File: src/rtl/var_mod_counter_gen_pkg.sv
// Shared definitions for the variable-modulus counter family:
// modulus-select encodings, direction constants and preset helpers.
package var_mod_counter_gen_pkg;

  typedef enum logic [1:0] {
    MODSEL_A = 2'b00,
    MODSEL_B = 2'b01,
    MODSEL_C = 2'b10,
    MODSEL_D = 2'b11
  } modsel_e;

  localparam logic DIR_UP = 1'b1;
  localparam logic DIR_DN = 1'b0;

  localparam int WIDTH_MIN = 2;
  localparam int WIDTH_MAX = 16;

  // A modulus of exactly 2**width yields an all-ones MAX after truncation.
  function automatic bit mod_ok(input int width, input int modv);
    return (modv >= 2) && (modv <= (1 << width));
  endfunction

endpackage

File: src/rtl/var_mod_sel.sv
// Modulus preset mux: maps SW onto the terminal value MAX = MODsel-1.
// Shared with the display decoder, so it carries its own parameter checks.
module var_mod_sel
  import var_mod_counter_gen_pkg::*;
#(
  parameter int WIDTH = 8,
  parameter int MOD0  = 6,
  parameter int MOD1  = 8,
  parameter int MOD2  = 10,
  parameter int MOD3  = 15
) (
  input  logic [1:0]       sw,
  output logic [WIDTH-1:0] max
);

  if (WIDTH < WIDTH_MIN || WIDTH > WIDTH_MAX) begin : g_bad_width
    $error("var_mod_sel: WIDTH %0d outside 2..16", WIDTH);
  end
  if (!mod_ok(WIDTH, MOD0)) begin : g_bad_mod0
    $error("var_mod_sel: MOD0 %0d illegal for WIDTH %0d", MOD0, WIDTH);
  end
  if (!mod_ok(WIDTH, MOD1)) begin : g_bad_mod1
    $error("var_mod_sel: MOD1 %0d illegal for WIDTH %0d", MOD1, WIDTH);
  end
  if (!mod_ok(WIDTH, MOD2)) begin : g_bad_mod2
    $error("var_mod_sel: MOD2 %0d illegal for WIDTH %0d", MOD2, WIDTH);
  end
  if (!mod_ok(WIDTH, MOD3)) begin : g_bad_mod3
    $error("var_mod_sel: MOD3 %0d illegal for WIDTH %0d", MOD3, WIDTH);
  end

  localparam logic [WIDTH-1:0] MAX0 = WIDTH'(MOD0 - 1);
  localparam logic [WIDTH-1:0] MAX1 = WIDTH'(MOD1 - 1);
  localparam logic [WIDTH-1:0] MAX2 = WIDTH'(MOD2 - 1);
  localparam logic [WIDTH-1:0] MAX3 = WIDTH'(MOD3 - 1);

  always_comb begin
    max = MAX0;
    case (modsel_e'(sw))
      MODSEL_A: max = MAX0;
      MODSEL_B: max = MAX1;
      MODSEL_C: max = MAX2;
      MODSEL_D: max = MAX3;
      default:  max = MAX0;
    endcase
  end

endmodule

File: src/rtl/var_mod_counter_gen.sv
// WIDTH-bit up/down counter with run-time modulus select, clamped parallel load,
// combinational terminal count for synchronous cascades and a registered carry/borrow pulse.
module var_mod_counter_gen
  import var_mod_counter_gen_pkg::*;
#(
  parameter int WIDTH = 8,
  parameter int MOD0  = 6,
  parameter int MOD1  = 8,
  parameter int MOD2  = 10,
  parameter int MOD3  = 15
) (
  input  logic             CP,
  input  logic             CLR,
  input  logic             En,
  input  logic             UP,
  input  logic             LD,
  input  logic [WIDTH-1:0] D,
  input  logic [1:0]       SW,
  output logic [WIDTH-1:0] Q,
  output logic             TC,
  output logic             CO
);

  logic [WIDTH-1:0] max;
  logic             at_top;
  logic             at_zero;

  var_mod_sel #(
    .WIDTH (WIDTH),
    .MOD0  (MOD0),
    .MOD1  (MOD1),
    .MOD2  (MOD2),
    .MOD3  (MOD3)
  ) u_sel (
    .sw  (SW),
    .max (max)
  );

  // SW is not latched, so Q can sit above MAX after a preset change.
  assign at_top  = (Q >= max);
  assign at_zero = (Q == '0);

  assign TC = En & (((UP == DIR_UP) & at_top) | ((UP == DIR_DN) & at_zero));

  always_ff @(posedge CP or posedge CLR) begin
    if (CLR) begin
      Q  <= '0;
      CO <= 1'b0;
    end else if (LD) begin
      Q  <= (D > max) ? max : D;
      CO <= 1'b0;
    end else if (En) begin
      if (UP == DIR_UP) begin
        if (at_top) begin
          Q  <= '0;
          CO <= 1'b1;
        end else begin
          Q  <= Q + 1'b1;
          CO <= 1'b0;
        end
      end else begin
        if (at_zero) begin
          Q  <= max;
          CO <= 1'b1;
        end else if (Q > max) begin
          Q  <= max;
          CO <= 1'b0;
        end else begin
          Q  <= Q - 1'b1;
          CO <= 1'b0;
        end
      end
    end else begin
      CO <= 1'b0;
    end
  end

endmodule

File: config.mk
export PLATFORM = ihp-sg13g2
export DESIGN_NAME = var_mod_counter_gen
export DESIGN_NICKNAME = d
export VERILOG_FILES = /design/src/rtl/var_mod_counter_gen_pkg.sv /design/src/rtl/var_mod_sel.sv /design/src/rtl/var_mod_counter_gen.sv
export SDC_FILE = /design/constraint.sdc
export NUM_CORES = 1
export LEC_CHECK = 0
export ABC_AREA = 1
export BUFFER_PORTS_ARGS = -buffer_cell sg13g2_buf_2
export CAP_MARGIN = 20
export CORE_AREA = 22 22 85 88
export CTS_CLUSTER_DIAMETER = 150
export CTS_CLUSTER_SIZE = 4
export DETAILED_ROUTE_END_ITERATION = 12
export DIE_AREA = 0 0 107 110
export RECOVER_POWER = 100
export SKIP_CTS_REPAIR_TIMING = 1
export SYNTH_ARGS = -nofsm -noshare
export SYNTH_HDL_FRONTEND = slang
export SYNTH_SLANG_ARGS = --single-unit
File: constraint.sdc
create_clock -name CP -period 1.1 [get_ports CP]
set_input_delay 0.11 -clock CP [delete_from_list [all_inputs] [get_ports CP]]
set_output_delay 0.11 -clock CP [all_outputs]
set_load 0.05 [all_outputs]
* After elaboration in Yosys (flattened, before gate mapping)
Index checks and enable logic that the tools add are counted. W data, S select, Z words.
Operators by class: reduce and logical (&&, ||, !) cells 3, muxes and demuxes 13, magnitude comparators 3, bitwise logic cells 5, $add $sub $neg 2, eq/ne operators 3
Operator list (number):
- $mux W8 | 7
- $pmux W8 S4 | 1
- $gt A8 B8 Y1 | 2
- $add A8 B1 Y8 const B | 1
- $ge A8 B8 Y1 | 1
- $logic_not A8 Y1 | 1
- $sub A8 B1 Y8 const B | 1
- $mux W1 | 5
- $eq A2 B2 Y1 const B | 2
- $and A1 B1 Y1 | 3
- $eq A2 B1 Y1 const B | 1
- $logic_not A2 Y1 | 1
- $reduce_bool A2 Y1 | 1
- $not A1 Y1 | 1
- $or A1 B1 Y1 | 1
Word-level totals: input bits 15, register bits after elaboration 9, word-level logic and storage cells 31

* Longest topological paths before layout
Gate-level depths: netlist (run 1).
word-level depth 8, mapped depth 15, depth with buffers taken out 15

* By module
A second synthesis (run 1) with hierarchy kept.
Second synthesis, totals: cells, all modules 241, area total of the unflattened synthesis 2427.6 µm²
Modules (own cells, without submodules):
- var_mod_counter_gen | cells each 231, area each 2351.4 µm², instances 1, seq. area each 440.9 µm²
- var_mod_sel | cells each 10, area each 76.2 µm², instances 1, seq. area each 0.0 µm²

* Least setup slack after synthesis (run 1)
OpenSTA, ideal clock, no wires.
path type register -> register, start point reg Q[2], end point reg CO, arrival time 1.318 ns, path buffers 0, period minus slack after synthesis 1.439 ns, path slack -0.339 ns, library setup time 0.121 ns, stages on the path, launching flop included 10, cell sequence dfrbpq_1 > inv_1 > nand2_1 > nand2_2 > nor2b_2 > nand2_1 > nand2_2 > o21ai_1 > a21oi_1 > and2_1
On the way: cells in the longest elaborated chain, start to end 5, elaborated cells on any way between the ends 7, classes of those cells order compare (1); mux (5); reduce/logical (1)
RTL lines:
- start: declaration | line var_mod_counter_gen.sv:19 | output logic [WIDTH-1:0] Q,
- start signal: assignment | line var_mod_counter_gen.sv:50 | Q <= (D > max) ? max : D;
- start signal: assignment | line var_mod_counter_gen.sv:58 | Q <= Q + 1'b1;
- start signal: assignment | line var_mod_counter_gen.sv:63 | Q <= max;
- $ge A8 B8 Y1 or $logic_not A8 Y1 (tied branches) | line var_mod_counter_gen.sv:40, var_mod_counter_gen.sv:41
- $mux W1, on equally long branches | line var_mod_counter_gen.sv:54, var_mod_counter_gen.sv:62
- $mux W1 * | line var_mod_counter_gen.sv:53 | if (UP == DIR_UP) begin
- $mux W1 * | line var_mod_counter_gen.sv:52 | end else if (En) begin
- $mux W1 * | line var_mod_counter_gen.sv:49 | end else if (LD) begin
- end signal: assignment | line var_mod_counter_gen.sv:48 | CO <= 1'b0;
- end signal: assignment | line var_mod_counter_gen.sv:51 | CO <= 1'b0;
- end signal: assignment | line var_mod_counter_gen.sv:56 | CO <= 1'b1;
- end: declaration | line var_mod_counter_gen.sv:21 | output logic CO
Every way passes the cells marked *; elsewhere a longest branch is shown, timed or not. A chain may end at the register's enable or synchronous reset.

* Worst setup path in the final report (run 1)
start point reg Q[1], end point out TC
On the way: cells in the longest elaborated chain, start to end 4, elaborated cells on any way between the ends 6, classes of those cells order compare (1); bitwise (4); reduce/logical (1)
RTL lines:
- $ge A8 B8 Y1 or $logic_not A8 Y1 (tied branches) | line var_mod_counter_gen.sv:40, var_mod_counter_gen.sv:41
- $and A1 B1 Y1 | line var_mod_counter_gen.sv:43 | assign TC = En & (((UP == DIR_UP) & at_top) | ((UP == DIR_DN) & at_zero));
- $or A1 B1 Y1 * | line var_mod_counter_gen.sv:43
- $and A1 B1 Y1 * | line var_mod_counter_gen.sv:43
- end: declaration | line var_mod_counter_gen.sv:20 | output logic TC,
Marks and branches as above.

==> run summary, run 1 <==
peak supply drop: 2.298 mV
Std-Cell Rows: 17
synth warn: 1
CTS root buffer: buf_2
setup TNS: -0.02021 ns
path length in cells of the critical path: 9
dpl cell area: 0.001678 mm²
largest net degree at the start of global routing: 9
syn avg cell area: 10.58 µm²
failing checks: negative setup slack
# setup viols final: 1
clock latency on the worst-skew pair: 0.14 ns
switching pwr: 0.0003576 W
status: finished with violations
drt initial violations: 31
Starting Density: 33.77%
Yosys cell types: 25
DR WL/cell: 18.62 µm
Total GRT Usage: 4.196%
worst r2r path cells: 11
Worst Path Max Fanout: 6
via count: 906
fraction of layout cells with a size suffix above 1: 31.67%
number of antenna violations at the first check in global routing: 0
Worst Setup SP: Q[1]$_DFFE_PP0P_
Vias/cell: 5.033
fillers: 285
worst hold slack: 0.2083 ns
crit path capture type: primary output
Core Area: 0.004041 mm²
max-fanout violation count: 0
Cell Area, Synth: 0.001364 mm²
critical path arrival: 1.01 ns
Reg clk slew, reported paths: 0.04 ns
H-tree levels: 1
Final ANT Viol Nets: 0
sequential-to-total area share from yosys stat: 17.95%
critical path, cell by cell: nand2b_1 -> nand2_2 -> nand2_2 -> nand2_2 -> nand2_2 -> buf_1 -> o21ai_1 -> a21oi_2 -> buf_8
Tapcell Cnt: 0
fin area: 0.001791 mm²
Final Wtd Congestion: 0.4974
Setup WS post-layout: -0.02021 ns
first-pass GRT wire length: 5616 µm
switching share of power: 40.77%
GRT Residual Overflow: 0
DIE HEIGHT: 110 µm
vias in the first global route: 912
RSZ-0062 raised after global routing: yes
total CTS buffers: 3
max_cap viols: 0
Logic pwr share: 53.3%
pwr/cell area: 489.7 mW/mm²
ys flop type: dfrbpq_1
Slew Viols, Final: 0
Register Area: 252.2 µm²
f_max: 892.7 MHz
antenna cells: 0
die area: 0.01177 mm²
Chip Width: 107 µm
minimum setup slack among reg-to-reg paths: 0.01 ns
most common cell type on the critical path: nand2_2
First-pass DRT Iterations: 4
CP bufs+invs: 2
CP max-delay cell: dfrbpq_2
DP HPWL: 2806 µm
clock power share: 11.6%
fin crit period: 1.120 ns
Flop pwr share: 35.0%
CP required: 0.99 ns
Routed WL: 3352 µm
Worst Skew: 0.0003719 ns
crit share post-route: 101.8%
Ports: 25
family with the most delay on the worst path: simple AND/OR/NAND/NOR gates
relative slew slack: 91.07%
Hold WC Path Type: input pin to register
Leak: 145.4 nW
Buffers on Ports: 20
footprint of the multi-input gates: 965.3 µm²
clock sinks: 5
Syn Inst Count: 129
crit path capture: TC
clk buf depth: 2
Layout area overhead: 31.25%
startpoint types: register
FF+latch count, synth: 5
FF-to-FF Start: Q[1]$_DFFE_PP0P_
CTS tree: built
r2r endpoint: Q[2]$_DFFE_PP0P_
nets: 196
final hold vios: 0
kind of critical path: register to primary output
slowest stage delay, CP: 0.21 ns
Residual DRC: 0
Worst-Margin Slew: 0.2240 ns
PnR Total Power: 0.0008770 W
cell internal pwr: 0.0005193 W
==> placed cells by master (no fill, tap or decap) <==
master,n
dfrbpq_1,1
tielo,4
inv_2,4
o21ai_1,3
buf_1,33
nand3_1,14
and2_1,1
xnor2_1,5
nor2_1,9
a21oi_2,2
a22oi_1,1
buf_2,18
nor2b_2,1
inv_4,1
nand2b_1,1
a21oi_1,5
nor4_1,1
nand2b_2,2
nor2b_1,3
buf_8,2
nor2_2,2
dfrbpq_2,4
xor2_1,1
nand2_2,21
inv_1,10
nand2_1,31
==> how the worst min path moves through the flow <==
stage	depth (start not counted)	to	startpoint	slack, ns
2_1_floorplan	3	Q[1]$_DFFE_PP0P_	En	0.26
3_3_place_gp	2	Q[1]$_DFFE_PP0P_	Q[1]$_DFFE_PP0P_	0.34
3_5_place_dp	2	Q[1]$_DFFE_PP0P_	Q[1]$_DFFE_PP0P_	0.33
4_1_cts	4	Q[3]$_DFFE_PP0P_	En	0.21
5_1_grt	4	Q[1]$_DFFE_PP0P_	En	0.22
6_report	4	Q[1]$_DFFE_PP0P_	En	0.21
==> worst register-to-register path, stage by stage, from the launching register on <==
cell,delay [ns]
dfrbpq_2,0.21
buf_1,0.09
nor2_1,0.07
inv_1,0.07
nor2_1,0.09
nand2_2,0.10
nand2_2,0.10
nand2b_2,0.07
nand2_2,0.05
nand2_2,0.04
nand3_1,0.05
nand2_1,0.05
==> kinds of logic after synthesis <==
logic type	count (synthesis)	share of synthesized area (%)
AND/OR/NAND/NOR	86	54.52
XOR/XNOR	6	6.383
other	1	0.5319
buffers and inverters	20	12.77
flip-flops	5	17.95
AO/OA/AOI/OAI	11	7.843
==> metrics by stage <==
stage	instances	setup WS (ns)	utilization [%]
floorplan	132	-0.03811	-
global placement	169	-0.02848	41.54
detailed placement	169	-0.05505	41.54
CTS	173	-0.08935	42.34
global route	180	-0.1078	44.32
finish	180	-0.02021	44.32
==> cells in the mapped netlist, types with 2 or more instances <==
library cell	n	area, µm²
nand2_1	37	268.5
nand2_2	15	163.3
nand3_1	14	127.0
inv_1	11	59.88
nor2_1	9	65.32
a21oi_1	6	54.43
dfrbpq_1	5	244.9
xnor2_1	5	72.58
buf_1	4	29.03
nor2b_1	3	27.22
o21ai_1	3	27.22
inv_2	2	14.52
nand2b_2	2	29.03
nor2_2	2	21.77
==> final cells by class <==
| cell class | count | area share [%] |
|---|---|---|
| clock buffers | 3 | 1.520 |
| tie cells | 4 | 1.621 |
| multi-input cells | 103 | 53.90 |
| inverters | 14 | 4.965 |
| clock inverters | 1 | 0.3040 |
| repair buffers | 50 | 23.61 |
| flip-flops and latches | 5 | 14.08 |
==> state kept, by name, summed over array words and instances, names as in the netlist <==
name and flops:
CO 1, Q 4
==> power groups by stage <==
stage	combinational, W	sequential (W)	clock (W)
final	0.000468	0.000307	0.000102
after global routing	0.000520	0.000310	0.000115
after CTS	0.000433	0.000310	0.000105
after detailed placement	0.000430	0.000312	0
after global placement	0.000424	0.000313	0
after floorplan	0.000255	0.000360	0
==> layer usage <==
metal,wire [µm],GRT usage [%],up-vias
Metal2,1953,12.01,394
Metal3,1318,5.510,13
Metal5,0,0,-
Metal4,80,0,0
Metal1,-,-,499
Power figures use the tool's default switching activity.
==> run 2, diff against run 1 <==
--- a/config.mk
+++ b/config.mk
@@ -8,13 +8,15 @@
 export ABC_AREA = 1
 export BUFFER_PORTS_ARGS = -buffer_cell sg13g2_buf_2
 export CAP_MARGIN = 20
-export CORE_AREA = 22 22 85 88
+export CORE_MARGIN = 22
+export CORE_UTILIZATION = 47
 export CTS_CLUSTER_DIAMETER = 150
 export CTS_CLUSTER_SIZE = 4
 export DETAILED_ROUTE_END_ITERATION = 12
-export DIE_AREA = 0 0 107 110
+export PLACE_DENSITY = 0.67
 export RECOVER_POWER = 100
 export SKIP_CTS_REPAIR_TIMING = 1
 export SYNTH_ARGS = -nofsm -noshare
 export SYNTH_HDL_FRONTEND = slang
+export SYNTH_HIERARCHICAL = 1
 export SYNTH_SLANG_ARGS = --single-unit
==> run 2 against run 1 <==
  * The run still ends with negative setup slack unresolved
  * Synthesized cell count is 87% higher
  * Clock power increased by 87%
  * Fmax fell by 17%
==> run summary, run 2 <==
nets: 350 (+79%)
commonest non-fill, non-tap cell in the layout: buf_1
dpl cell area: 0.003070 mm² (+83%)
setup TNS: -1.703 ns (-1.682 ns)
PnR Total Power: 0.001627 W (+85%)
Worst Setup SP: Q[0]$_DFFE_PP0P_
Syn Inst Count: 241 (+87%)
Register Area: 455.4 µm² (+81%)
via count: 1738 (+92%)
Std-Cell Rows: 18 (+1)
first-pass GRT wire length: 9604 µm (+71%)
Ports: 25 (unchanged)
Hold WC Path Type: input pin to asynchronous set/reset pin
synth warn: 4 (+3)
startpoint types: register
crit path capture type: register
area leader, netlist: dfrbpq_1
Slew Viols, Final: 0 (unchanged)
Final Wtd Congestion: 0.5041 (+1.3%)
placed cells: 316 (+87%)
area share of the largest cell type after synthesis: 18.16% (-1.5 points)
crit share post-route: 123.0% (+21 points)
CTS tree: built
failing checks: negative setup slack
FF-to-FF Start: Q[0]$_DFFE_PP0P_
First-pass DRT Iterations: 4 (unchanged)
pre-CTS setup slack: -0.2225 ns (-0.1675 ns)
synth top area cells: dfrbpq_1 (18%), nand2_1 (18%), nand3_1 (11%), nor2_1 (10%), inv_1 (5.4%)
main combinational cell family by area after synthesis: simple AND/OR/NAND/NOR gates
Simple-Gate Fraction of Synth Area: 56.50% (+2.0 points)
Cell Area, Synth: 0.002428 mm² (+78%)
Setup WS post-layout: -0.2528 ns (-0.2326 ns)
largest net degree at the start of global routing: 9 (unchanged)
DR WL/cell: 17.96 µm (-3.6%)
syn avg cell area: 10.07 µm² (-4.8%)
number of antenna violations at the first check in global routing: 0 (unchanged)
CTS root buffer: buf_4
Core Area: 0.004866 mm² (+20%)
Total GRT Usage: 6.058% (+1.9 points)
f_max: 739.2 MHz (-17%)
Top Usage Layer GRT: Metal2
critical path arrival: 1.40 ns (+0.39 ns)
Compound-Gate Fraction of Synth Area: 8.517% (+0.67 points)
most frequent cells in the layout: buf_1 (70), nand2_1 (51), nor2_1 (32)
max-fanout violation count: 0 (unchanged)
fillers: 300 (+5.3%)
Vias/cell: 5.204 (+3.4%)
total CTS buffers: 3 (unchanged)
DP HPWL: 4811 µm (+71%)
# setup viols final: 10 (+9)
Residual DRC: 0 (unchanged)
global routing Metal4 resource utilization: 0.1393% (+0.14 points)
grt Metal3 use: 8.647% (+3.1 points)
max_cap viols: 0 (unchanged)
fraction of layout cells with a size suffix above 1: 23.35% (-8.3 points)
Post-synth top cells: nand2_1 (59), nor2_1 (35), nand3_1 (29)
relative slew slack: 89.76% (-1.3 points)
fin area: 0.003282 mm² (+83%)
Layout area overhead: 35.20%
post-synthesis xor/xnor area fraction: 6.577% (+0.19 points)
peak supply drop: 6.590 mV (+190%)
sequential-to-total area share from yosys stat: 18.16% (+0.21 points)
final hold vios: 0 (unchanged)
Routed WL: 5998 µm (+79%)
H-tree levels: 1 (unchanged)
status: finished with violations
Leak: 109.7 nW (-25%)
vias in the first global route: 1623 (+78%)
drt initial violations: 104 (+240%)
Largest Register: Q
final cell count without fillers: 334 (+86%)
FF+latch count, synth: 9 (+4)
Final ANT Viol Nets: 0 (unchanged)
Worst Path Max Fanout: 7 (+1)
Buffers on Ports: 24 (+20%)
CP required: 1.15 ns (+0.16 ns)
Reg clk slew, reported paths: 0.05 ns (about the same)
antenna cells: 0 (unchanged)
die area: 0.01343 mm² (+14%)
kind of critical path: register to register
clock latency on the worst-skew pair: 0.18 ns (+0.04 ns)
pwr/cell area: 495.6 mW/mm² (+1.2%)
most numerous cell in the Yosys netlist: nand2_1
footprint of the multi-input gates: 0.001809 mm² (+87%)
max reg flops: 8 (+4)
Yosys cell types: 28 (+12%)
Chip Width: 115.9 µm (+8.3%)
mux cell area share after synthesis: 0% (unchanged)
Starting Density: 49.89% (+16 points)
clock sinks: 9 (+4)
Worst Skew: 0.01067 ns (+0.01030 ns)
RSZ-0062 raised after global routing: yes
DIE HEIGHT: 115.9 µm (+5.3%)
biggest regs: Q x8, CO x1
Worst-Margin Slew: 0.2567 ns (+0.03267 ns)
GR Util Metal2: 16.48% (+4.5 points)
ys flop type: dfrbpq_1
GRT Residual Overflow: 0 (unchanged)
clk buf depth: 2 (unchanged)
fin crit period: 1.353 ns (+0.2326 ns)
Tapcell Cnt: 0 (unchanged)
run 2: where the power goes:
part           switching, W  internal (W)
clock network     0.0000880      0.000103
logic              0.000517      0.000355
registers         0.0000421      0.000522
total              0.000647      0.000980
run 2: cell families after synthesis:
logic type,count (synthesis)
AO/OA/AOI/OAI,22
AND/OR/NAND/NOR,162
XOR/XNOR,11
flip-flops,9
buffers and inverters,36
other,1
run 2: layout make-up:
type	instances	area share (%)
Clock buffer	3	1.327
Clock inverter	1	0.1658
Inverter	27	4.754
Multi-Input combinational cell	195	55.11
Sequential cell	9	13.88
Tie cell	4	0.8845
Timing Repair Buffer	95	23.88
run 2: worst paths after layout:
kind                                     to  slack (ns)  depth (start not counted)
hold reg to reg            Q[3]$_DFFE_PP0P_        0.35                          2
setup reg to reg           Q[1]$_DFFE_PP0P_       -0.25                         13
setup / recovery           Q[1]$_DFFE_PP0P_       -0.25                         13
min in group CP                CO$_DFF_PP0_        0.14                          3
max in group asynchronous  Q[2]$_DFFE_PP0P_        0.63                          3
hold / removal             Q[6]$_DFFE_PP0P_        0.14                          2
run 2: routing by layer:
metal | share of wire [%] | vias to the layer above | wire [µm]
Metal4 | 4.2 | 0 | 252
Metal2 | 56 | 739 | 3386
Metal3 | 39 | 52 | 2359
Metal5 | 0 | - | 0
Metal1 | - | 947 | -
run 2: critical path: stages, from the launching register on:
cell,delay (ns)
dfrbpq_2,0.22
nor3_2,0.13
nand2_2,0.08
nor2_2,0.07
nand2b_2,0.06
nor2_2,0.07
nand2_2,0.11
buf_1,0.10
buf_1,0.07
nand3_1,0.04
nand3_1,0.09
nand2_1,0.06
nand2_1,0.05
a21oi_1,0.06
run 2: stage by stage:
step	hold slack (ns)	utilization, %
after detailed placement	0.3147	63.09
after floorplan	0.2207	-
after global placement	0.3143	63.09
final	0.1404	67.45
after CTS	0.1361	64.09
after global routing	0.1366	67.45
